Note: the PDK is modified. The flow below ran on ASAP7 with modified .lib files, in which the cells' delays, pin capacitances and power were randomly rescaled. The results are therefore not those of the original ASAP7. The other PDK files (.lef, .gds, wire RC) are unchanged.

===== src/rtl/lsu_mem_ctrl.sv =====
// -----------------------------------------------------------------------------
// lsu_mem_ctrl
// Load/store controller between the execute stage and a word-addressed,
// combinational-read data memory. Translates RV32I LB/LH/LW/LBU/LHU/SB/SH/SW
// requests into word accesses. Sub-word stores use read-modify-write. Loads are
// sign- or zero-extended. Faulting requests never strobe the memory.
//
// Ports:
//   clk, rst                  clock (rising edge), synchronous active-high reset
//   req_valid/req_ready       request handshake (ready only in IDLE, not in reset)
//   req_we, req_funct3        store/load select and RV32I access size/sign
//   req_addr, req_wdata       byte address and store data
//   resp_valid                one-cycle completion pulse
//   resp_rdata, resp_fault    extended load data / fault flag, held until next resp
//   mem_read_en/mem_write_en  data memory strobes (never both high)
//   mem_address, mem_wdata    word-aligned address and write data to memory
//   mem_rdata                 combinational read data from memory
// -----------------------------------------------------------------------------
module lsu_mem_ctrl #(
   parameter int unsigned DEPTH_WORDS = 128
) (
   input  logic        clk,
   input  logic        rst,
   input  logic        req_valid,
   output logic        req_ready,
   input  logic        req_we,
   input  logic [2:0]  req_funct3,
   input  logic [31:0] req_addr,
   input  logic [31:0] req_wdata,
   output logic        resp_valid,
   output logic [31:0] resp_rdata,
   output logic        resp_fault,
   output logic        mem_read_en,
   output logic        mem_write_en,
   output logic [31:0] mem_address,
   output logic [31:0] mem_wdata,
   input  logic [31:0] mem_rdata
);

   localparam int unsigned DATA_W = 32;
   localparam int unsigned IDX_W  = 30;

   typedef enum logic [2:0] {
      S_IDLE,
      S_LD_RD,
      S_ST_WR,
      S_RMW_RD,
      S_RMW_WR,
      S_RESP
   } state_e;

   state_e              state_q, state_d;
   logic                we_q, we_d;
   logic [2:0]          funct3_q, funct3_d;
   logic [DATA_W-1:0]   addr_q, addr_d;
   logic [DATA_W-1:0]   wdata_q, wdata_d;
   logic [DATA_W-1:0]   merge_q, merge_d;
   logic [DATA_W-1:0]   resp_rdata_q, resp_rdata_d;
   logic                resp_fault_q, resp_fault_d;

   logic                f3_ok_c;
   logic                misalign_c;
   logic                oor_c;
   logic                req_fault_c;
   logic [7:0]          ld_byte_c;
   logic [15:0]         ld_half_c;
   logic [DATA_W-1:0]   ld_ext_c;
   logic [DATA_W-1:0]   merge_wdata_c;

   // Request legality, evaluated on the raw request at acceptance
   always_comb begin
      if (req_we) begin
         f3_ok_c = (req_funct3 inside {3'b000, 3'b001, 3'b010});
      end else begin
         f3_ok_c = !(req_funct3 inside {3'b011, 3'b110, 3'b111});
      end
      misalign_c  = ((req_funct3[1:0] == 2'b01) && req_addr[0]) ||
                    ((req_funct3[1:0] == 2'b10) && (req_addr[1:0] != 2'b00));
      oor_c       = (req_addr[31:2] >= IDX_W'(DEPTH_WORDS));
      req_fault_c = !f3_ok_c || misalign_c || oor_c;
   end

   // Lane extraction and extension of the word being read for a load
   always_comb begin
      ld_byte_c = 8'(mem_rdata >> {addr_q[1:0], 3'b000});
      ld_half_c = addr_q[1] ? mem_rdata[31:16] : mem_rdata[15:0];
      case (funct3_q[1:0])
         2'b00:   ld_ext_c = {{24{~funct3_q[2] & ld_byte_c[7]}}, ld_byte_c};
         2'b01:   ld_ext_c = {{16{~funct3_q[2] & ld_half_c[15]}}, ld_half_c};
         default: ld_ext_c = mem_rdata;
      endcase
   end

   // Merge the store lane into the word captured during RMW_RD
   always_comb begin
      merge_wdata_c = merge_q;
      if (funct3_q[0]) begin
         merge_wdata_c[{addr_q[1], 4'b0000} +: 16] = wdata_q[15:0];
      end else begin
         merge_wdata_c[{addr_q[1:0], 3'b000} +: 8] = wdata_q[7:0];
      end
   end

   // State and datapath registers
   always_ff @(posedge clk) begin
      if (rst) begin
         state_q      <= S_IDLE;
         we_q         <= 1'b0;
         funct3_q     <= 3'b000;
         addr_q       <= '0;
         wdata_q      <= '0;
         merge_q      <= '0;
         resp_rdata_q <= '0;
         resp_fault_q <= 1'b0;
      end else begin
         state_q      <= state_d;
         we_q         <= we_d;
         funct3_q     <= funct3_d;
         addr_q       <= addr_d;
         wdata_q      <= wdata_d;
         merge_q      <= merge_d;
         resp_rdata_q <= resp_rdata_d;
         resp_fault_q <= resp_fault_d;
      end
   end

   // Next-state, strobes and response updates
   always_comb begin
      state_d      = state_q;
      we_d         = we_q;
      funct3_d     = funct3_q;
      addr_d       = addr_q;
      wdata_d      = wdata_q;
      merge_d      = merge_q;
      resp_rdata_d = resp_rdata_q;
      resp_fault_d = resp_fault_q;
      req_ready    = 1'b0;
      mem_read_en  = 1'b0;
      mem_write_en = 1'b0;
      mem_wdata    = '0;

      case (state_q)
         S_IDLE: begin
            req_ready = 1'b1;
            if (req_valid) begin
               we_d     = req_we;
               funct3_d = req_funct3;
               addr_d   = req_addr;
               wdata_d  = req_wdata;
               if (req_fault_c) begin
                  resp_fault_d = 1'b1;
                  resp_rdata_d = '0;
                  state_d      = S_RESP;
               end else if (!req_we) begin
                  state_d = S_LD_RD;
               end else if (req_funct3 == 3'b010) begin
                  state_d = S_ST_WR;
               end else begin
                  state_d = S_RMW_RD;
               end
            end
         end
         S_LD_RD: begin
            mem_read_en  = 1'b1;
            resp_rdata_d = ld_ext_c;
            resp_fault_d = 1'b0;
            state_d      = S_RESP;
         end
         S_ST_WR: begin
            mem_write_en = 1'b1;
            mem_wdata    = wdata_q;
            resp_rdata_d = '0;
            resp_fault_d = 1'b0;
            state_d      = S_RESP;
         end
         S_RMW_RD: begin
            mem_read_en = 1'b1;
            merge_d     = mem_rdata;
            state_d     = S_RMW_WR;
         end
         S_RMW_WR: begin
            mem_write_en = 1'b1;
            mem_wdata    = merge_wdata_c;
            resp_rdata_d = '0;
            resp_fault_d = 1'b0;
            state_d      = S_RESP;
         end
         S_RESP: begin
            state_d = S_IDLE;
         end
         default: begin
            state_d = S_IDLE;
         end
      endcase

      // Reset suppresses handshake and any in-flight memory write
      if (rst) begin
         req_ready    = 1'b0;
         mem_read_en  = 1'b0;
         mem_write_en = 1'b0;
      end
   end

   assign resp_valid  = (state_q == S_RESP);
   assign resp_rdata  = resp_rdata_q;
   assign resp_fault  = resp_fault_q;
   assign mem_address = {addr_q[31:2], 2'b00};

endmodule


===== config.mk =====
export PLATFORM = asap7
export DESIGN_NAME = lsu_mem_ctrl
export DESIGN_NICKNAME = d
export VERILOG_FILES = /design/src/rtl/lsu_mem_ctrl.sv
export SDC_FILE = /design/constraint.sdc
export NUM_CORES = 1
export LEC_CHECK = 0
export ABC_AREA = 0
export BC_NLDM_LIB_FILES = /design/modified/asap7sc7p5t_AO_RVT_FF_nldm_211120.lib /design/modified/asap7sc7p5t_INVBUF_RVT_FF_nldm_220122.lib /design/modified/asap7sc7p5t_OA_RVT_FF_nldm_211120.lib /design/modified/asap7sc7p5t_SIMPLE_RVT_FF_nldm_211120.lib /design/modified/asap7sc7p5t_SEQ_RVT_FF_nldm_220123.lib
export BUFFER_PORTS_ARGS = -buffer_cell BUFx2_ASAP7_75t_R
export CAP_MARGIN = 10
export CORE_MARGIN = 1.5
export CORE_UTILIZATION = 54
export CORNER = BC
export CTS_CLUSTER_SIZE = 16
export DETAILED_ROUTE_END_ITERATION = 16
export PLACE_DENSITY = 0.81
export SYNTH_ARGS = -nofsm -noshare
export SYNTH_HDL_FRONTEND = slang
export SYNTH_SLANG_ARGS = --single-unit

===== constraint.sdc =====
# times in ps, capacitances in fF
create_clock -name clk -period 450 [get_ports clk]
set_input_delay 45 -clock clk [delete_from_list [all_inputs] [get_ports clk]]
set_output_delay 45 -clock clk [all_outputs]
set_load 5 [all_outputs]

===== asap7_excerpts/config.mk =====
# Excerpt of asap7/config.mk
# The design's config.mk overrides what is set with ?=.
export DONT_USE_CELLS          = *x1p*_ASAP7* *xp*_ASAP7*
export DONT_USE_CELLS          += SDF* ICG*
export PLACE_DENSITY ?= 0.60
export MIN_ROUTING_LAYER       ?= M2
export MIN_CLK_ROUTING_LAYER   ?= M4
export MAX_ROUTING_LAYER       ?= M7

===== asap7_excerpts/tech.lef =====
# Excerpt of asap7/lef/asap7_tech_1x_201209.lef
LAYER M2
  TYPE ROUTING ;
  DIRECTION HORIZONTAL ;
  WIDTH 0.018 ;
  PITCH 0.045 0.036 ;
END M2
LAYER M3
  TYPE ROUTING ;
  DIRECTION VERTICAL ;
  PITCH 0.036 ;
  WIDTH 0.018 ;
END M3
LAYER M4
  TYPE ROUTING ;
  DIRECTION HORIZONTAL ;
  PITCH 0.048 ;
  WIDTH 0.024 ;
END M4
LAYER M5
  TYPE ROUTING ;
  DIRECTION VERTICAL ;
  PITCH 0.048 ;
  WIDTH 0.024 ;
END M5
LAYER M6
  TYPE ROUTING ;
  DIRECTION HORIZONTAL ;
  PITCH 0.064 ;
  WIDTH 0.032 ;
END M6
LAYER M7
  TYPE ROUTING ;
  DIRECTION VERTICAL ;
  PITCH 0.064 ;
  WIDTH 0.032 ;
  TYPE ROUTING ;
  DIRECTION VERTICAL ;
END M7
# Excerpt of asap7/lef/asap7sc7p5t_28_R_1x_220121a.lef
SITE asap7sc7p5t
  CLASS CORE ;
  SIZE 0.054 BY 0.270 ;
END asap7sc7p5t

===== asap7_excerpts/setRC.tcl =====
# Excerpt of asap7/setRC.tcl
# kohm/um and fF/um, for estimates until the routed wires are extracted.
set_layer_rc -layer M2 -resistance 4.62311E-02 -capacitance 1.84542E-01
set_layer_rc -layer M3 -resistance 3.63251E-02 -capacitance 1.53955E-01
set_layer_rc -layer M4 -resistance 2.03083E-02 -capacitance 1.89434E-01
set_layer_rc -layer M5 -resistance 1.93005E-02 -capacitance 1.71593E-01
set_layer_rc -layer M6 -resistance 1.18619E-02 -capacitance 1.76146E-01
set_layer_rc -layer M7 -resistance 1.25311E-02 -capacitance 1.47030E-01
set_wire_rc -signal -resistance 3.23151E-02 -capacitance 1.73323E-01
set_wire_rc -clock -resistance 5.13971E-02 -capacitance 1.44549E-01

===== asap7_excerpts/modified/cells.lib =====
/* Modified .lib (not the original ASAP7 values) */
/* An excerpt, not the whole library; the values are the modified ones that the flow read. It holds,
   for a selection of cell families, the type with the most instances after synthesis (run 1). Some
   cells of the worst setup path after synthesis (run 1) are included. Some of that path's arcs have
   their delay table, with only the index points near the path's slews and loads. Where several
   tables fit an arc's edges, the slowest sets its delay; tables that set no delay on this path are
   left out. Further tables are examples, with their first few index points only. All files have the
   units and conditions of the first. Everything else is left out. */
/* /design/modified/asap7sc7p5t_AO_RVT_FF_nldm_211120.lib (modified) */
library (asap7sc7p5t_AO_RVT_FF_nldm_211120) {
  delay_model : table_lookup;
  capacitive_load_unit (1,ff);
  leakage_power_unit : "1pW";
  time_unit : "1ps";
  voltage_unit : "1V";
  nom_voltage : 0.77;
  lu_table_template (delay_template_7x7_x1) {
    variable_1 : input_net_transition;
    variable_2 : total_output_net_capacitance;
  }
  power_lut_template (power_template_7x7_x1) {
    variable_1 : input_transition_time;
    variable_2 : total_output_net_capacitance;
  }
  cell (AO21x1_ASAP7_75t_R) {
    area : 0.08748;
    leakage_power () {
      value : 186.174;
    }
    pin (Y) {
      direction : output;
      function : "(A1 * A2) + (B)";
      timing () {
        related_pin : "B";
        timing_sense : positive_unate;
        timing_type : combinational;
        when : "(!A1 * A2)";
        cell_fall (delay_template_7x7_x1) {
          index_1 ("10, 20, 40, 80");
          index_2 ("0.72, 1.44, 2.88");
          values ( \
            "19.4818, 22.1253, 26.7006", \
            "22.0091, 24.6788, 29.2816", \
            "25.9115, 28.6833, 33.3808", \
            "31.7395, 34.644, 39.4978" \
          );
        }
      }
      internal_power () {
        related_pin : "B";
        when : "(!A1 * !A2)";
        rise_power (power_template_7x7_x1) {
          index_1 ("5, 10, 20");
          index_2 ("0.72, 1.44, 2.88");
          values ( \
            "0.186844, 0.195635, 0.203257", \
            "0.177873, 0.185106, 0.192996", \
            "0.17262, 0.179177, 0.187509" \
          );
        }
      }
    }
    pin (A1) {
      direction : input;
      capacitance : 0.818411;
      rise_capacitance : 0.818411;
      fall_capacitance : 0.807308;
    }
    pin (A2) {
      direction : input;
      capacitance : 0.837108;
      rise_capacitance : 0.837108;
      fall_capacitance : 0.836881;
    }
    pin (B) {
      direction : input;
      capacitance : 0.837491;
      rise_capacitance : 0.8274;
      fall_capacitance : 0.837491;
    }
  }
}
/* /design/modified/asap7sc7p5t_INVBUF_RVT_FF_nldm_220122.lib (modified) */
library (asap7sc7p5t_INVBUF_RVT_FF_nldm_211120) {
  lu_table_template (delay_template_7x7_x1) {
    variable_1 : input_net_transition;
    variable_2 : total_output_net_capacitance;
  }
  cell (BUFx2_ASAP7_75t_R) {
    area : 0.0729;
    leakage_power () {
      value : 222.665;
    }
    pin (Y) {
      direction : output;
      function : "A";
      timing () {
        related_pin : "A";
        timing_sense : positive_unate;
        timing_type : combinational;
        cell_fall (delay_template_7x7_x1) {
          index_1 ("10, 20, 40");
          index_2 ("2.88, 5.76, 11.52, 23.04");
          values ( \
            "23.1084, 28.1819, 37.4814, 55.536", \
            "27.3084, 32.3855, 41.6284, 59.6731", \
            "33.8528, 39.1031, 48.4674, 66.5352" \
          );
        }
      }
    }
    pin (A) {
      direction : input;
      capacitance : 0.744384;
      rise_capacitance : 0.744384;
      fall_capacitance : 0.743951;
    }
  }
  cell (INVx1_ASAP7_75t_R) {
    area : 0.04374;
    leakage_power () {
      value : 65.2324;
    }
    pin (Y) {
      direction : output;
      function : "!A";
      timing () {
        related_pin : "A";
        timing_sense : negative_unate;
        timing_type : combinational;
        cell_fall (delay_template_7x7_x1) {
          index_1 ("40, 80");
          index_2 ("2.88, 5.76, 11.52");
          values ( \
            "35.1453, 51.2298, 76.905", \
            "45.1595, 66.9786, 99.7058" \
          );
        }
      }
    }
    pin (A) {
      direction : input;
      capacitance : 0.683716;
      rise_capacitance : 0.683678;
      fall_capacitance : 0.683716;
    }
  }
}
/* /design/modified/asap7sc7p5t_OA_RVT_FF_nldm_211120.lib (modified) */
library (asap7sc7p5t_OA_RVT_FF_nldm_211120) {
  lu_table_template (delay_template_7x7_x1) {
    variable_1 : input_net_transition;
    variable_2 : total_output_net_capacitance;
  }
  power_lut_template (power_template_7x7_x1) {
    variable_1 : input_transition_time;
    variable_2 : total_output_net_capacitance;
  }
  cell (OA211x2_ASAP7_75t_R) {
    area : 0.11664;
    leakage_power () {
      value : 199.963;
    }
    pin (Y) {
      direction : output;
      function : "(A1 * B * C) + (A2 * B * C)";
      internal_power () {
        related_pin : "C";
        when : "(!A1 * A2 * B)";
        rise_power (power_template_7x7_x1) {
          index_1 ("5, 10, 20");
          index_2 ("1.44, 2.88, 5.76");
          values ( \
            "0.326526, 0.335062, 0.3482", \
            "0.323498, 0.331745, 0.344997", \
            "0.319739, 0.326707, 0.33077" \
          );
        }
      }
    }
    pin (A1) {
      direction : input;
      capacitance : 0.584459;
      rise_capacitance : 0.57957;
      fall_capacitance : 0.584459;
    }
    pin (A2) {
      direction : input;
      capacitance : 0.616053;
      rise_capacitance : 0.615672;
      fall_capacitance : 0.616053;
    }
    pin (B) {
      direction : input;
      capacitance : 0.471978;
      rise_capacitance : 0.471978;
      fall_capacitance : 0.464714;
    }
    pin (C) {
      direction : input;
      capacitance : 0.483042;
      rise_capacitance : 0.483042;
      fall_capacitance : 0.474273;
    }
  }
  cell (OAI21x1_ASAP7_75t_R) {
    area : 0.11664;
    pin (Y) {
      direction : output;
      function : "(!A1 * !A2) + (!B)";
      timing () {
        related_pin : "B";
        timing_sense : negative_unate;
        timing_type : combinational;
        when : "(!A1 * A2)";
        cell_rise (delay_template_7x7_x1) {
          index_1 ("10, 20, 40");
          index_2 ("2.88, 5.76");
          values ( \
            "10.9979, 15.6371", \
            "14.417, 19.7866", \
            "19.2123, 26.3387" \
          );
        }
      }
    }
    pin (A1) {
      direction : input;
      capacitance : 1.33835;
      rise_capacitance : 1.33835;
      fall_capacitance : 1.32291;
    }
    pin (A2) {
      direction : input;
      capacitance : 1.16523;
      rise_capacitance : 1.16382;
      fall_capacitance : 1.16523;
    }
    pin (B) {
      direction : input;
      capacitance : 1.4892;
      rise_capacitance : 1.48853;
      fall_capacitance : 1.4892;
    }
  }
}
/* /design/modified/asap7sc7p5t_SIMPLE_RVT_FF_nldm_211120.lib (modified) */
library (asap7sc7p5t_SIMPLE_RVT_FF_nldm_250407) {
  lu_table_template (delay_template_7x7) {
    variable_1 : input_net_transition;
    variable_2 : total_output_net_capacitance;
  }
  cell (AND3x1_ASAP7_75t_R) {
    area : 0.08748;
    cell_leakage_power : 107.685;
    leakage_power () {
      value : 107.685;
    }
    pin (Y) {
      direction : output;
      function : "(A * B * C)";
      timing () {
        related_pin : "A";
        timing_sense : positive_unate;
        timing_type : combinational;
        cell_rise (delay_template_7x7) {
          index_1 ("5, 10, 20");
          index_2 ("0.72, 1.44");
          values ( \
            "30.786, 35.7896", \
            "33.2404, 38.2161", \
            "38.1055, 43.1073" \
          );
        }
      }
    }
    pin (A) {
      direction : input;
      capacitance : 0.712121;
      rise_capacitance : 0.71114;
      fall_capacitance : 0.712121;
    }
    pin (B) {
      direction : input;
      capacitance : 0.667567;
      rise_capacitance : 0.667567;
      fall_capacitance : 0.655391;
    }
    pin (C) {
      direction : input;
      capacitance : 0.703505;
      rise_capacitance : 0.703505;
      fall_capacitance : 0.690491;
    }
  }
  cell (MAJx2_ASAP7_75t_R) {
    area : 0.13122;
    cell_leakage_power : 297.862;
    leakage_power () {
      value : 297.862;
    }
    pin (Y) {
      direction : output;
      function : "(A * B) + (A * C) + (B * C)";
      timing () {
        related_pin : "A";
        timing_sense : positive_unate;
        timing_type : combinational;
        cell_rise (delay_template_7x7) {
          index_1 ("5, 10");
          index_2 ("1.44, 2.88");
          values ( \
            "18.2529, 21.0769", \
            "19.8393, 22.6589" \
          );
        }
      }
    }
    pin (A) {
      direction : input;
      capacitance : 0.719497;
      rise_capacitance : 0.719497;
      fall_capacitance : 0.719163;
    }
    pin (B) {
      direction : input;
      capacitance : 1.36326;
      rise_capacitance : 1.35122;
      fall_capacitance : 1.36326;
    }
    pin (C) {
      direction : input;
      capacitance : 1.174;
      rise_capacitance : 1.17122;
      fall_capacitance : 1.174;
    }
  }
  cell (NAND2x1_ASAP7_75t_R) {
    area : 0.08748;
    cell_leakage_power : 100.041;
    leakage_power () {
      value : 100.041;
    }
    pin (Y) {
      direction : output;
      function : "(!A) + (!B)";
      timing () {
        related_pin : "A";
        timing_sense : negative_unate;
        timing_type : combinational;
        cell_rise (delay_template_7x7) {
          index_1 ("5, 10");
          index_2 ("0.72, 1.44, 2.88");
          values ( \
            "10.159, 12.7819, 17.8806", \
            "12.3061, 14.9447, 20.0781" \
          );
        }
      }
    }
    pin (A) {
      direction : input;
      capacitance : 1.1653;
      rise_capacitance : 1.1653;
      fall_capacitance : 1.12893;
    }
    pin (B) {
      direction : input;
      capacitance : 1.16699;
      rise_capacitance : 1.16526;
      fall_capacitance : 1.16699;
    }
  }
  cell (NOR2x1_ASAP7_75t_R) {
    area : 0.08748;
    cell_leakage_power : 85.7823;
    leakage_power () {
      value : 85.7823;
    }
    pin (Y) {
      direction : output;
      function : "(!A * !B)";
      timing () {
        related_pin : "A";
        timing_sense : negative_unate;
        timing_type : combinational;
        cell_rise (delay_template_7x7) {
          index_1 ("5, 10, 20");
          index_2 ("0.72, 1.44, 2.88");
          values ( \
            "7.68816, 9.82867, 14.0152", \
            "9.06912, 11.278, 15.4855", \
            "10.8482, 13.4818, 18.157" \
          );
        }
      }
    }
    pin (A) {
      direction : input;
      capacitance : 1.1657;
      rise_capacitance : 1.12644;
      fall_capacitance : 1.1657;
    }
    pin (B) {
      direction : input;
      capacitance : 1.18148;
      rise_capacitance : 1.18148;
      fall_capacitance : 1.17939;
    }
  }
  cell (OR3x1_ASAP7_75t_R) {
    area : 0.08748;
    pin (Y) {
      direction : output;
      function : "(A) + (B) + (C)";
      timing () {
        related_pin : "A";
        timing_sense : positive_unate;
        timing_type : combinational;
        cell_fall (delay_template_7x7) {
          index_1 ("40, 80, 160");
          index_2 ("0.72, 1.44, 2.88");
          values ( \
            "39.0038, 42.8836, 49.3067", \
            "48.7392, 52.6974, 59.1663", \
            "63.5105, 67.7714, 74.5139" \
          );
        }
      }
    }
    pin (A) {
      direction : input;
      capacitance : 0.712528;
      rise_capacitance : 0.712528;
      fall_capacitance : 0.711189;
    }
    pin (B) {
      direction : input;
      capacitance : 0.668374;
      rise_capacitance : 0.655591;
      fall_capacitance : 0.668374;
    }
    pin (C) {
      direction : input;
      capacitance : 0.704432;
      rise_capacitance : 0.690148;
      fall_capacitance : 0.704432;
    }
  }
  cell (OR4x1_ASAP7_75t_R) {
    area : 0.10206;
    cell_leakage_power : 178.92;
    leakage_power () {
      value : 178.92;
    }
    pin (Y) {
      direction : output;
      function : "(A) + (B) + (C) + (D)";
    }
    pin (A) {
      direction : input;
      capacitance : 0.716054;
      rise_capacitance : 0.716054;
      fall_capacitance : 0.714364;
    }
    pin (B) {
      direction : input;
      capacitance : 0.668873;
      rise_capacitance : 0.656337;
      fall_capacitance : 0.668873;
    }
    pin (C) {
      direction : input;
      capacitance : 0.667444;
      rise_capacitance : 0.653636;
      fall_capacitance : 0.667444;
    }
    pin (D) {
      direction : input;
      capacitance : 0.687183;
      rise_capacitance : 0.67217;
      fall_capacitance : 0.687183;
    }
  }
  cell (TIELOx1_ASAP7_75t_R) {
    area : 0.04374;
    cell_leakage_power : 2.31092;
    leakage_power () {
      value : 2.31092;
    }
    pin (L) {
      direction : output;
      function : "0";
    }
  }
}
/* /design/modified/asap7sc7p5t_SEQ_RVT_FF_nldm_220123.lib (modified) */
library (asap7sc7p5t_SEQ_RVT_FF_nldm_220123) {
  lu_table_template (delay_template_7x7) {
    variable_1 : input_net_transition;
    variable_2 : total_output_net_capacitance;
  }
  power_lut_template (passive_power_template_7x1) {
    variable_1 : input_transition_time;
  }
  cell (DFFHQNx1_ASAP7_75t_R) {
    area : 0.2916;
    leakage_power () {
      value : 229.061;
    }
    pin (QN) {
      direction : output;
      function : "IQN";
      timing () {
        related_pin : "CLK";
        timing_sense : non_unate;
        timing_type : rising_edge;
        cell_rise (delay_template_7x7) {
          index_1 ("5, 10");
          index_2 ("5.76, 11.52, 23.04");
          values ( \
            "66.1114, 86.538, 125.458", \
            "68.1079, 88.5513, 127.457" \
          );
        }
      }
    }
    pin (CLK) {
      direction : input;
      capacitance : 0.579431;
      rise_capacitance : 0.574368;
      fall_capacitance : 0.579431;
      internal_power () {
        when : "(!D * !QN)";
        fall_power (passive_power_template_7x1) {
          index_1 ("5, 10, 20");
          values ( \
            "0.905123, 0.897817, 0.891314" \
          );
        }
      }
    }
    pin (D) {
      direction : input;
      capacitance : 0.689698;
      rise_capacitance : 0.689698;
      fall_capacitance : 0.687374;
    }
    ff (IQN,IQNN) {
      clocked_on : "CLK";
      next_state : "!D";
    }
  }
}

(results with the modified .lib)
======== Word level (Yosys, flattened, before mapping) ========
Cells that the tools add are included.
operators by class
  multiplexer cells ....................... 24
  bitwise logic cells ..................... 3
  shift-type cells ........................ 5
  reductions and logical operators ........ 21
  $lt $le $gt $ge ......................... 1
  equal/unequal tests ..................... 15
  add/subtract/negate cells ............... 2
operators with widths
  cell                     count
  $pmux 32 s2              2
  $mux 32                  3
  $pmux 32 s3              1
  $bwmux 32                2
  $shift 16x7->32 const A  1
  $shift 8x7->32 const A   1
  $shiftx 16x7->32         1
  $shiftx 8x7->32          1
  $shr 32x5->8             1
  $ge 30x8->1 const B      1
  $mux 16                  1
  $neg 5->7                2
  $eq 3x2->1 const B       4
  $eq 3x3->1 const B       4
  $mux 1                   10
  $pmux 3 s3               1
  $reduce_bool 3->1        3
  $eq 3x1->1 const B       2
  $logic_not 3->1          2
  $mux 3                   2
  $reduce_and 3->1         2
  $eq 2x1->1 const B       2
  $ne 2x2->1 const B       2
  $reduce_bool 2->1        2
  12 further kinds         18
storage, ports and cells
  input bits .............................. 103
  flip-flop bits (word level) ............. 135
  word-level logic and storage cells ...... 78

======== Longest topological paths before layout ========
Gate-level depths: netlist (run 1).
  depth in word-level cells ............... 10
  mapped depth ............................ 8
  gate-level depth less buffers ........... 5

======== Worst setup path before layout (run 1) ========
OpenSTA, ideal clock, no wires.
  path kind ............................... reg2out
  from .................................... register state_q[0]
  to ...................................... output port mem_wdata[15]
  slack ................................... 106.1 ps
  stages on the path, launching flop included .. 8
  buffers on the path ..................... 2
  arrival time ............................ 298.9 ps
  path through ............................ DFFHQNx1 > INVx1 > OR3x1 > BUFx2 > BUFx2 > AO21x1 > AO21x1 > OAI21x1
on the way
  longest elaborated chain between the ends .. 2
RTL lines
  element                                   line  RTL
  start: declaration                        52    state_e state_q, state_d;
  start signal: assignment                  116   state_q <= state_d;
  $eq 3x3->1 or $eq 3x2->1 (tied branches)  142   case (state_q)
  $pmux 32 s2 *                             142
  end: declaration                          36    output logic [31:0] mem_wdata,
Every way passes the cells marked *; elsewhere a longest branch is shown, timed or not.

======== Worst setup path in the final report (run 1) ========
  from .................................... register addr_q[1]
  to ...................................... output port mem_wdata[21]
on the way
  longest elaborated chain between the ends .. 5
RTL lines
  element                                         line     RTL
  start: declaration                              55       logic [DATA_W-1:0] addr_q, addr_d;
  start signal: assignment                        119      addr_q <= addr_d;
  $neg 5->7, on equally long branches             98, 100
  $shiftx 16x7->32, or another cell as far along  98       merge_wdata_c[{addr_q[1], 4'b0000} +: 16] = wdata_q[15:0];
  $bwmux 32, on equally long branches             98, 100
  $mux 32 *                                       97       if (funct3_q[0]) begin
  $pmux 32 s2 *                                   142
Marked as above.

======== Use of the excerpt's cells after synthesis (run 1) ========
instances and area
  cell type         count  total area (µm²)
  DFFHQNx1          135    39.366
  OA211x2           112    13.064
  AO21x1            109    9.535
  BUFx2             95     6.926
  NAND2x1           94     8.223
  INVx1             84     3.674
  AND3x1            27     2.362
  OAI21x1           22     2.566
  OR4x1             9      0.919
  OR3x1             7      0.612
  NOR2x1            5      0.437
  MAJx2             1      0.131
  TIELOx1           1      0.044
  other types (18)  130    16.577
  total             831    104.437

======== Worst setup path after synthesis (run 1), arc by arc ========
OpenSTA, ideal clock, no wires.
launch
  path kind ............................... reg2out
  launch clock arrival .................... 0.0 ps
arcs
  cell type  timing arc  transitions   input transition (ps)  load (fF)  arc delay (ps)  output arrival (ps)
  DFFHQNx1   CLK to QN   rise to rise  0.0                    7.21       69.3            69.3
  INVx1      A to Y      rise to fall  64.2                   3.50       45.4            114.7
  OR3x1      A to Y      fall to fall  57.6                   0.74       43.4            158.1
  BUFx2      A to Y      fall to fall  14.5                   5.68       29.9            188.0
  BUFx2      A to Y      fall to fall  23.0                   13.13      45.2            233.2
  AO21x1     B to Y      fall to fall  47.2                   0.84       27.4            260.6
  AO21x1     B to Y      fall to fall  10.4                   1.49       22.4            283.0
  OAI21x1    B to Y      fall to rise  13.7                   5.00       15.9            298.9
end of the path
  arrival time ............................ 298.9 ps
  required time ........................... 405.0 ps
  slack ................................... 106.1 ps

(results with the modified .lib)
==> results of run 1 <==
synth_stat cells, drive strengths merged:
master | instances | area (sq um)
AOI211 | 1 | 0.175
OAI21 | 22 | 2.57
AO21 | 109 | 9.54
INV | 86 | 3.82
OR3 | 7 | 0.612
AND2 | 26 | 2.27
MAJ | 1 | 0.131
NAND2 | 94 | 8.22
AO32 | 1 | 0.117
AND3 | 27 | 2.36
TIELO | 1 | 0.0437
OR4 | 11 | 1.15
OAI22 | 42 | 6.12
AOI21 | 8 | 0.933
BUF | 105 | 8.44
AO221 | 8 | 1.17
AND4 | 2 | 0.204
DFFHQN | 135 | 39.4
AO22 | 10 | 1.31
OA211 | 112 | 13.1
OA21 | 7 | 0.714
AOI22 | 7 | 1.02
NAND3 | 1 | 0.292
NOR2 | 5 | 0.437
OR5 | 3 | 0.350
through the flow:
step                instances  setup TNS, ps  hold WS (ps)  total power, mW  setup WS [ps]
detailed placement       1050              0          45.6             1.04           92.5
floorplan                 832              0          44.3            0.970            106
finish                   1269              0          4.25             1.75           10.8
CTS                      1266              0         0.137             1.75          0.995
global placement         1050              0          45.2             1.03           94.4
global route             1269         -0.903         0.341             1.78         -0.447
logic make-up (layout without fill, tap and decap cells):
logic type / Yosys count / count (layout) / share of synthesized area
AO/OA/AOI/OAI: 327 / 327 / 0.352
adder cells (fa/ha/maj): 1 / 1 / 0.00126
buffers and inverters: 191 / 526 / 0.117
flip-flops: 135 / 135 / 0.377
other: 1 / 2 / 0.000419
AND/OR/NAND/NOR: 176 / 176 / 0.152
layout make-up:
class | instances | area share
inverters | 86 | 0.0285
clock buffers | 24 | 0.0387
repair buffers | 408 | 0.223
flip-flops and latches | 135 | 0.291
multi-input cells | 504 | 0.391
tie cells | 2 | 0.000646
well taps | 102 | 0.0220
clock inverters | 8 | 0.00485
worst max-delay path: cells and delay by family, from the launching register on:
family	cells	cell delay, ps
buf+inv	3	115
flops	1	74
simple gates	1	37
compound gates	3	71
where the power goes:
group	total (mW)	leakage [nW]	internal, mW	switching [mW]
Sequential	0.643	33.6	0.613	0.0300
Clock	0.687	13.8	0.465	0.222
Combinational	0.424	120	0.224	0.199
sequential cells by signal (all words and copies together) (netlist names):
name	count
merge_q	32
addr_q	32
state_q	3
resp_rdata	32
funct3_q	3
wdata_q	32
resp_fault	1
worst paths after layout:
path,startpoint,end,slack (ps),depth (start not counted)
worst max-delay path,addr_q[1]$_SDFFE_PP0P_,mem_wdata[21],11,7
worst min-delay path,mem_rdata[19],merge_q[19]$_SDFFE_PP0P_,4,3
worst max register to register,state_q[1]$_SDFFE_PP0P_,resp_rdata[9]$_SDFFE_PP0P_,75,6
worst min register to register,resp_rdata[0]$_SDFFE_PP0P_,resp_rdata[0]$_SDFFE_PP0P_,46,1
repair_timing:
action / CTS / global route
hold buffers: 184 / 3
hold endpoints to repair: 116 / 3
setup endpoints to repair: 24 / 22
resized for setup: 2 / 5
cell usage in the layout, fill, tap and decap left out, types with 16 or more instances in the layout:
| master | count |
|---|---|
| INVx1_ASAP7_75t_R | 83 |
| BUFx3_ASAP7_75t_R | 17 |
| NAND2x1_ASAP7_75t_R | 91 |
| AO21x1_ASAP7_75t_R | 108 |
| BUFx2_ASAP7_75t_R | 388 |
| OAI22x1_ASAP7_75t_R | 42 |
| DFFHQNx1_ASAP7_75t_R | 133 |
| OAI21x1_ASAP7_75t_R | 22 |
| AND2x2_ASAP7_75t_R | 26 |
| BUFx10_ASAP7_75t_R | 16 |
| OA211x2_ASAP7_75t_R | 112 |
| AND3x1_ASAP7_75t_R | 27 |
per-layer routing:
| metal | part of all wire | up-vias |
|---|---|---|
| M1 | - | 3543 |
| M4 | 0.14 | 140 |
| M6 | 0 | 0 |
| M7 | 0 | - |
| M5 | 0.050 | 0 |
| M2 | 0.36 | 4951 |
| M3 | 0.46 | 840 |
==> reports/results.env, run 1 <==
OUTCOME='completed'
CRITICAL_PATH_CLASS='reg -> out'
SLEW-LIMIT-HEADROOM=0.374
FILL_CELLS=911
SLOWEST_STAGE='DFFHQNx2_ASAP7_75t_R'
ROUTE.VIAS.TOTAL=9474
FP-ROW-COUNT=51
LAYOUT_MIN_CYCLE_TIME_PS=439
FINAL_CORE_UTIL=0.708
MULTIINPUTGATEAREA_SQ_UM=53.0
GRT_OVF=0
GRT_FIRST_PASS_WIRELENGTH_MM=4.43
CTS_INSERTED_BUFFERS=17
SLEW_VIOLATIONS=0
DRIVE_ABOVE_1_SHARE=0.514
CTS.ROOT.BUFFER_CELL='BUFx4_ASAP7_75t_R'
SETUP.WORST_PATH.START_CLASS='flop'
DIE-AREA_SQ_UM=286
SYNTH-SEQ-CELLS=135
NETLIST_AREA_SQ_UM=104
M3_ROUTING_RESOURCE_USAGE_AFTER_GLOBAL_ROUTING=0.231
HTREEDEPTH=4
M2_USAGE=0.279
MIN_PATH_TYPE='in -> reg'
WP_DATA_ARRIVAL_PS=394
GRT_PASS1_VIAS=8434
CRIT_PATH_CELL_TRACE='INVx1, BUFx3, OA21x2, AND2x2, AO21x1, OAI22x1, BUFx2'
GRT.BUSIEST_LAYER='M2'
LAYOUT.NETS=1257
USE_M4=0.0439
POSTLAYOUTCELLAREA_SQ_UM=135
FLOORPLAN.CORE_AREA_SQ_UM=191
IR_DROP_WORST_VDD_mV=6.53
CRITICAL_PATH.ENDPOINT_TYPE='output port'
HOLD_VIOLATIONS=0
DETAILROUTE.WIRELENGTH.M4_UM=401
INITIAL_UTILIZATION=0.547
ROUTED_WL_MM=2.97
GRT_START_MAX_NET_PINS=61
TOP_LEVEL_PORTS=204
DRT_DRC=0
CLOCK_TREE_SINKS=135
NETLIST-CELL-TYPE-COUNT=31
SEQ_AREA_FRAC_SYNTH=0.377
ROUTE.LAYER.M2.WL_MM=1.05
CLKTRANSATPATHREGS_PS=17
WORST_PATH_LARGEST_CELL_DELAY_PS=74
SEQUENTIAL_CELL_AREA_SQ_UM=39.4
SYN2LAYOUT_AREA_GROWTH_PCT=29.6
M3_LENGTH_MM=1.36
DR.FIRST_ITER.DRC_COUNT=297
ANTENNA_LEFT=0
SYNTH_CELLS=831
AVGROUTEDWIREPERCELL_UM=2.34
CRIT_PATH_MAX_FANOUT=19
DRV.MAX_CAP_VIOLATION_COUNT=0
FIN_SKEW_PS=5.68
DETAILED_PLACE.AREA_SQ_UM=116
YOSYSWARNINGCOUNT=1
MAX_FREQ_GHz=2.28
HPWL_AFTER_DETAILED_PLACEMENT_MM=2.02
SYNTHESIS.AREA_PER_INSTANCE_SQ_UM=0.126
MAX_SLEW.WORST_PIN.SLEW_PS=200
DIEWIDTH_UM=16.9
ANTENNA-DIODE-COUNT=0
WORST_SKEW_PAIR.LATE_LATENCY_PS=94
CTS_TREE='done'
SETUP_VIOLATIONS=0
DETAILEDROUTE.FIRSTPASSITERATIONCOUNT=4
PLACEMENT.IO_BUFFERS=201
LEAKAGE_nW=167
CTS_SETUP_BUFFERS=0
MAX_CLOCK_BUF_DEPTH=2
DIE_SPAN_IN_Y_UM=16.9
POWER_PER_CELL_AREA_nW_PER_UM2=13000
REQUIRED_PS=405
AVGVIACOUNTPERCELL=7.47
GRTUSAGETOTAL=0.121
POST-ROUTE-PERIOD-UTIL=0.976
FINAL_WEIGHTED_CONGESTION_IN_ROUTABILITY_DRIVEN_PLACEMENT=0.580
(Power assumes the default switching activity.)
==> run 2: changes to the inputs <==
--- a/config.mk
+++ b/config.mk
@@ -16,4 +16,5 @@
 export DETAILED_ROUTE_END_ITERATION = 16
 export PLACE_DENSITY = 0.81
+export REMOVE_ABC_BUFFERS = 1
 export SYNTH_ARGS = -nofsm -noshare
 export SYNTH_HDL_FRONTEND = slang
==> constraint.sdc (replaced) <==
# times in ps, capacitances in fF
create_clock -name clk -period 450 [get_ports clk]
set_input_delay 45 -clock clk [delete_from_list [all_inputs] [get_ports clk]]
set_output_delay 45 -clock clk [all_outputs]
set_load 2 [all_outputs]
(results with the modified .lib)
==> run 2 against run 1 <==
Flip-flop and latch count did not move; global-route usage rose by 0.24 points; design area rose by 2.6%; combinational power fell by 4%; critical path type unchanged; critical endpoint is now mem_wdata[11]; largest cell class unchanged; highest routed layer unchanged.
==> reports/results.env, run 2 (synthesized netlist as in run 1, its figures left out) <==
P_CLK_FRAC=0.459  # +0.067
POWER_PER_CELL_AREA_nW_PER_UM2=13900  # +7.6%
CTS_SETUP_BUFFERS=0  # unchanged
HOLD_DEPTH=4  # +1
CTS_INSERTED_BUFFERS=17  # unchanged
CRITICAL_PATH_CLASS='reg -> out'
MAX_FREQ_GHz=2.30  # +0.94%
SWSHARE=0.233  # -0.0244
ROUTED_WL_MM=2.95  # -0.51%
DIE-AREA_SQ_UM=286  # unchanged
GRT_PASS1_VIAS=8871  # +5.2%
HPWL_AFTER_DETAILED_PLACEMENT_MM=1.98  # -2.0%
LAYOUT_MIN_CYCLE_TIME_PS=435  # -4.08 ps
CLOCK_TREE_SINKS=135  # unchanged
DR.FIRST_ITER.DRC_COUNT=169  # -43%
CELL_INTERNAL_PWR_mW=1.49  # +14%
WP_DATA_ARRIVAL_PS=390  # -4 ps
OUTCOME='completed'
CLKTRANSATPATHREGS_PS=21  # +3 ps
DIE_SPAN_IN_Y_UM=16.9  # unchanged
HOLD_VIOLATIONS=0  # unchanged
WORSTREGTOREGCELLS=6  # unchanged
FP-ROW-COUNT=51  # unchanged
DRV.MAX_CAP_VIOLATION_COUNT=0  # unchanged
FINALSETUPTNS_PS=0  # unchanged
HTREEDEPTH=4  # unchanged
DRIVE_ABOVE_1_SHARE=0.523  # +0.00915
AVGVIACOUNTPERCELL=7.36  # -1.4%
REGTOREGSETUPSLACK_PS=74  # about the same
CTS.ROOT.BUFFER_CELL='BUFx4_ASAP7_75t_R'
DRT_DRC=0  # unchanged
CTS_TREE='done'
POST-ROUTE-PERIOD-UTIL=0.967  # -0.00907
CRIT_PATH_MAX_FANOUT=44  # +25
HOLDWS_PS=5.21  # +0.956 ps
FLOORPLAN.CORE_AREA_SQ_UM=191  # unchanged
ANTENNA-DIODE-COUNT=0  # unchanged
GRT_FIRST_PASS_WIRELENGTH_MM=4.54  # +2.5%
SETUP_VIOLATIONS=0  # unchanged
FILL_CELLS=901  # -1.1%
SYN2LAYOUT_AREA_GROWTH_PCT=33.0
REQUIRED_PS=405  # about the same
RSZ0062_AT_GRT='false'
PLACED_CELLS_INCL_TAPS=1049  # -0.095%
POSTLAYOUTCELLAREA_SQ_UM=139  # +2.6%
FIN_SKEW_PS=5.97  # +0.283 ps
LAYOUT.NETS=1271  # +1.1%
COUNT_OF_NON_FILLER_CELLS_IN_THE_FINISHED_LAYOUT=1283  # +1.1%
ROUTE.VIAS.TOTAL=9440  # -0.36%
SLEW-LIMIT-HEADROOM=0.347  # -0.0277
TOP_LEVEL_PORTS=204  # unchanged
SETUP.WORST_PATH.START_CLASS='flop'
POWER.TOTAL_mW=1.94  # +10%
PLACEMENT.IO_BUFFERS=201  # unchanged
IR_DROP_WORST_VDD_mV=5.29  # -19%
DIEWIDTH_UM=16.9  # unchanged
AVGROUTEDWIREPERCELL_UM=2.30  # -1.6%
CRITICAL_PATH.ENDPOINT_TYPE='output port'
SLEW_VIOLATIONS=0  # unchanged
DETAILED_PLACE.AREA_SQ_UM=116  # about the same
GRTUSAGETOTAL=0.124  # +0.00242
LEAKAGE_nW=175  # +4.6%
MIN_PATH_TYPE='in -> reg'
MOSTFREQUENTLAYOUTCELL='BUFx2_ASAP7_75t_R'
LAYOUT_COMMON_CELLS='403 x BUFx2_ASAP7_75t_R, 134 x DFFHQNx1_ASAP7_75t_R, 112 x OA211x2_ASAP7_75t_R'
INITIAL_UTILIZATION=0.547  # unchanged
NETSWITCHINGPOWER_mW=0.451  # about the same
SEQ_POWER_SHARE=0.331  # -0.036
MAX_SLEW.WORST_PIN.SLEW_PS=209  # +8.87 ps
GRT_START_MAX_NET_PINS=62  # +1.6%
FINAL_WEIGHTED_CONGESTION_IN_ROUTABILITY_DRIVEN_PLACEMENT=0.572  # -1.3%
WORST_SKEW_PAIR.LATE_LATENCY_PS=95  # +2 ps
ANTENNA_LEFT=0  # unchanged
PWR-SHARE-COMB=0.210  # -0.032
MAX_CLOCK_BUF_DEPTH=2  # unchanged
GRT_OVF=0  # unchanged
DETAILEDROUTE.FIRSTPASSITERATIONCOUNT=4  # unchanged
[run 2: metal layers]
metal	GRT usage	up-vias	share of wire	wire, um
M3	0.255	809	0.49	1450
M6	0	0	0	0
M2	0.261	4924	0.34	1000
M4	0.0477	136	0.12	368
M7	0	-	0	0
M1	-	3571	-	-
M5	0.0383	0	0.044	129
[run 2: per-stage QoR]
step / setup slack, ps / util
2_1_floorplan: -136 / -
6_report: 14.8 / 0.727
3_5_place_dp: 58.6 / 0.605
5_1_grt: 6.48 / 0.727
4_1_cts: 2.54 / 0.726
3_3_place_gp: 66.1 / 0.605
[run 2: path summary, 6_finish.rpt]
path	from	to
setup / recovery	addr_q[1]$_SDFFE_PP0P_	mem_wdata[11]
hold / removal	req_addr[5]	addr_q[5]$_SDFFE_PP0P_
setup reg to reg	state_q[1]$_SDFFE_PP0P_	resp_rdata[21]$_SDFFE_PP0P_
hold reg to reg	resp_rdata[23]$_SDFFE_PP0P_	resp_rdata[23]$_SDFFE_PP0P_
[run 2: layout make-up]
class | count | area [sq um] | area share
tap | 102 | 2.97 | 0.0214
clock inverter | 6 | 1.11 | 0.00798
sequential | 135 | 39.4 | 0.283
timing repair buffer | 422 | 31.3 | 0.225
multi-input combinational | 504 | 53.1 | 0.382
inverter | 86 | 3.89 | 0.0280
clock buffer | 26 | 7.10 | 0.0511
tie | 2 | 0.0875 | 0.000630
[run 2: power groups by stage]
stage | Combinational (mW) | Sequential [mW] | Clock [mW]
2_1_floorplan | 0.263 | 0.665 | 0
3_3_place_gp | 0.347 | 0.662 | 0
3_5_place_dp | 0.349 | 0.662 | 0
4_1_cts | 0.402 | 0.641 | 0.891
5_1_grt | 0.418 | 0.642 | 0.906
6_report | 0.406 | 0.641 | 0.889
[run 2: worst max-delay path, cell delays in order, from the launching register on]
cell	delay (ps)
DFFHQNx1_ASAP7_75t_R	55
BUFx4_ASAP7_75t_R	63
AND2x2_ASAP7_75t_R	61
AO21x1_ASAP7_75t_R	22
AO21x1_ASAP7_75t_R	19
AO21x1_ASAP7_75t_R	23
OAI21x1_ASAP7_75t_R	8
BUFx2_ASAP7_75t_R	27
[run 2: repair_timing]
item                       in CTS  in global routing
hold endpoints to repair      118                  0
setup endpoints to repair      33                 30
hold buffers                  202                  0
gates cloned                    0                  0
pin swaps                       1                  0
resized for setup               5                  4
==> run 3: changes to the inputs <==
- CORE_UTILIZATION: 54 -> 50
- PLACE_DENSITY: 0.81 -> 0.76
(results with the modified .lib)
==> run 3 against run 2 <==
Clock power fell by 23%; count of clock-buffer cells in the layout fell by 6; routed wire length shrank 0.58%.
==> reports/results.env, run 3 (synthesized netlist as in run 1, its figures left out) <==
GRT_PASS1_VIAS=8625  # -2.8%
MAX_FREQ_GHz=2.25  # -2.1%
AVGVIACOUNTPERCELL=7.37  # +0.22%
INITIAL_UTILIZATION=0.506  # -0.0403
TOP_LEVEL_PORTS=204  # unchanged
FP-ROW-COUNT=53  # +3.9%
MAX_SLEW.WORST_PIN.SLEW_PS=203  # -6.51 ps
CRITICAL_PATH_CLASS='reg -> out'
DRV.MAX_CAP_VIOLATION_COUNT=0  # unchanged
ROUTE.VIAS.TOTAL=9527  # +0.92%
GRT_FIRST_PASS_WIRELENGTH_MM=4.47  # -1.6%
HOLD_VIOLATIONS=0  # unchanged
CTS_TREE='done'
GRTUSAGETOTAL=0.114  # -0.00970
DRT_DRC=0  # unchanged
POST-ROUTE-PERIOD-UTIL=0.987  # +0.0205
SETUP_VIOLATIONS=0  # unchanged
DIEWIDTH_UM=17.5  # +3.2%
CRITICAL_PATH.ENDPOINT_TYPE='output port'
SLEW-LIMIT-HEADROOM=0.367  # +0.0203
REG_TO_REG_CRITICAL_PATH_ENDPOINT='resp_rdata[10]$_SDFFE_PP0P_'
POWER.TOTAL_mW=1.73  # -10%
FLOORPLAN.CORE_AREA_SQ_UM=206  # +8.0%
RSZ0062_AT_GRT='false'
LAYOUT_MIN_CYCLE_TIME_PS=444  # +9.22 ps
IR_DROP_WORST_VDD_mV=4.87  # -8.0%
MULTIINPUTGATEAREA_SQ_UM=53.0  # -0.16%
HOLD_DEPTH=4  # unchanged
HPWL_AFTER_DETAILED_PLACEMENT_MM=1.97  # -0.40%
WORST_SKEW_PAIR.LATE_LATENCY_PS=97  # about the same
SLEW_VIOLATIONS=0  # unchanged
CRITICAL_PATH.ENDPOINT='mem_wdata[13]'
DETAILEDROUTE.FIRSTPASSITERATIONCOUNT=4  # unchanged
SETUP.WORST_PATH.START_CLASS='flop'
MAX_CLOCK_BUF_DEPTH=2  # unchanged
ROUTED_WL_MM=2.93  # -0.58%
DR.FIRST_ITER.DRC_COUNT=231  # +37%
MOSTFREQUENTLAYOUTCELL='BUFx2_ASAP7_75t_R'
DIE_SPAN_IN_Y_UM=17.5  # +3.2%
SEQUENTIAL_CELL_AREA_SQ_UM=39.4  # about the same
ANTENNA_LEFT=0  # unchanged
CTS.ROOT.BUFFER_CELL='BUFx4_ASAP7_75t_R'
POSTLAYOUTSETUPSLACKWORST_PS=5.63  # -9.22 ps
ANTENNA-DIODE-COUNT=0  # unchanged
MIN_PATH_TYPE='in -> reg'
GRT_OVF=0  # unchanged
OUTCOME='completed'
GRT.BUSIEST_LAYER='M2'
SYN2LAYOUT_AREA_GROWTH_PCT=32.4
WORSTREGTOREGCELLS=6  # unchanged
PLACED_CELLS_INCL_TAPS=1054  # +0.48%
CRIT_PATH_MAX_FANOUT=36  # -18%
M2_USAGE=0.250  # -0.0108
SETUP_SLACK_PLACEMENT_PS=57.7  # -0.875 ps
CLOCK_TREE_SINKS=135  # unchanged
CTS_INSERTED_BUFFERS=17  # unchanged
STARTPOINT='addr_q[1]$_SDFFE_PP0P_'
AVGROUTEDWIREPERCELL_UM=2.27  # -1.3%
GRT_START_MAX_NET_PINS=57  # -8.1%
LEAKAGE_nW=172  # -2.0%
FILL_CELLS=1025  # +14%
LAYOUT_COMMON_CELLS='405 x BUFx2_ASAP7_75t_R, 132 x DFFHQNx1_ASAP7_75t_R, 112 x OA211x2_ASAP7_75t_R'
M3_ROUTING_RESOURCE_USAGE_AFTER_GLOBAL_ROUTING=0.224  # -0.0302
CLKTRANSATPATHREGS_PS=21  # about the same
USE_M4=0.0504  # +0.00271
HTREEDEPTH=4  # unchanged
FINAL_CORE_UTIL=0.670  # -0.0569
WP_DATA_ARRIVAL_PS=399  # +9 ps
DRIVE_ABOVE_1_SHARE=0.524  # +0.00117
POWER_PER_CELL_AREA_nW_PER_UM2=12500  # -10%
DIE-AREA_SQ_UM=305  # +6.6%
REGTOREGSETUPSLACK_PS=81  # +7 ps
COUNT_OF_NON_FILLER_CELLS_IN_THE_FINISHED_LAYOUT=1292  # +0.70%
REQUIRED_PS=405  # about the same
LAYOUT.NETS=1276  # +0.39%
CRITICAL_PATH.REG2REG.STARTPOINT='state_q[2]$_SDFFE_PP0P_'
PLACEMENT.IO_BUFFERS=201  # unchanged
FINAL_WEIGHTED_CONGESTION_IN_ROUTABILITY_DRIVEN_PLACEMENT=0.595  # +3.9%
FIN_SKEW_PS=7.03  # +1.06 ps
==> run 3: cell types whose count changed in the layout (fill, tap and decap cells not counted), moves of 2 or more <==
cell,previous run,this run
BUFx6f_ASAP7_75t_R,4,6
DFFHQNx2_ASAP7_75t_R,1,3
BUFx3_ASAP7_75t_R,14,16
DFFHQNx1_ASAP7_75t_R,134,132
BUFx2_ASAP7_75t_R,403,405
CKINVDCx5p33_ASAP7_75t_R,0,4
BUFx24_ASAP7_75t_R,8,3
INVx4_ASAP7_75t_R,4,7
==> run 3: layer usage <==
metal	wire [um]	share of wire
M7	0	0
M6	0	0
M5	125	0.043
M4	410	0.14
M3	1380	0.47
M2	1020	0.35
==> run 3: worst min-delay path by stage <==
stage / from / endpoint / slack (ps)
finish: req_addr[5] / addr_q[5]$_SDFFE_PP0P_ / 4
global route: req_addr[5] / addr_q[5]$_SDFFE_PP0P_ / 0.9
CTS: req_addr[5] / addr_q[5]$_SDFFE_PP0P_ / 3
detailed placement: resp_rdata[4]$_SDFFE_PP0P_ / resp_rdata[4]$_SDFFE_PP0P_ / 46
global placement: resp_rdata[5]$_SDFFE_PP0P_ / resp_rdata[5]$_SDFFE_PP0P_ / 45
floorplan: rst / resp_rdata[16]$_SDFFE_PP0P_ / 39
==> run 3: layout make-up <==
cell class	count	area share
multi-input cells	504	0.383
flip-flops and latches	135	0.285
tie cells	2	0.000633
repair buffers	427	0.230
inverters	86	0.0281
well taps	106	0.0224
clock buffers	20	0.0339
clock inverters	12	0.0167
==> run 3: timing repair <==
| item | CTS | global route |
|---|---|---|
| hold buffers | 204 | 0 |
| setup buffers | 2 | 0 |
| hold endpoints to repair | 119 | 0 |
| gates resized for setup | 4 | 4 |
| endpoints found under the setup margin | 33 | 33 |
| pin swaps | 2 | 0 |
==> run 3: power breakdown <==
part	switching [mW]	total, mW	internal (mW)
sequential	0.0310	0.644	0.613
combinational	0.174	0.404	0.229
clock	0.246	0.687	0.441
==> run 3: per-stage QoR <==
stage	setup TNS, ps	area [sq um]	hold WS, ps
after floorplan	-12049	96.0	39.2
after global placement	0	116	45.3
after detailed placement	0	116	45.7
after CTS	0	138	3.43
after global routing	0	138	0.894
final	0	138	3.89
==> run 3: critical path: stages (launching register included) <==
cell                  delay [ps]
DFFHQNx1_ASAP7_75t_R          84
BUFx6f_ASAP7_75t_R            47
AND2x2_ASAP7_75t_R            55
AO21x1_ASAP7_75t_R            22
AO21x1_ASAP7_75t_R            19
AO21x1_ASAP7_75t_R            23
OAI21x1_ASAP7_75t_R            9
BUFx2_ASAP7_75t_R             26
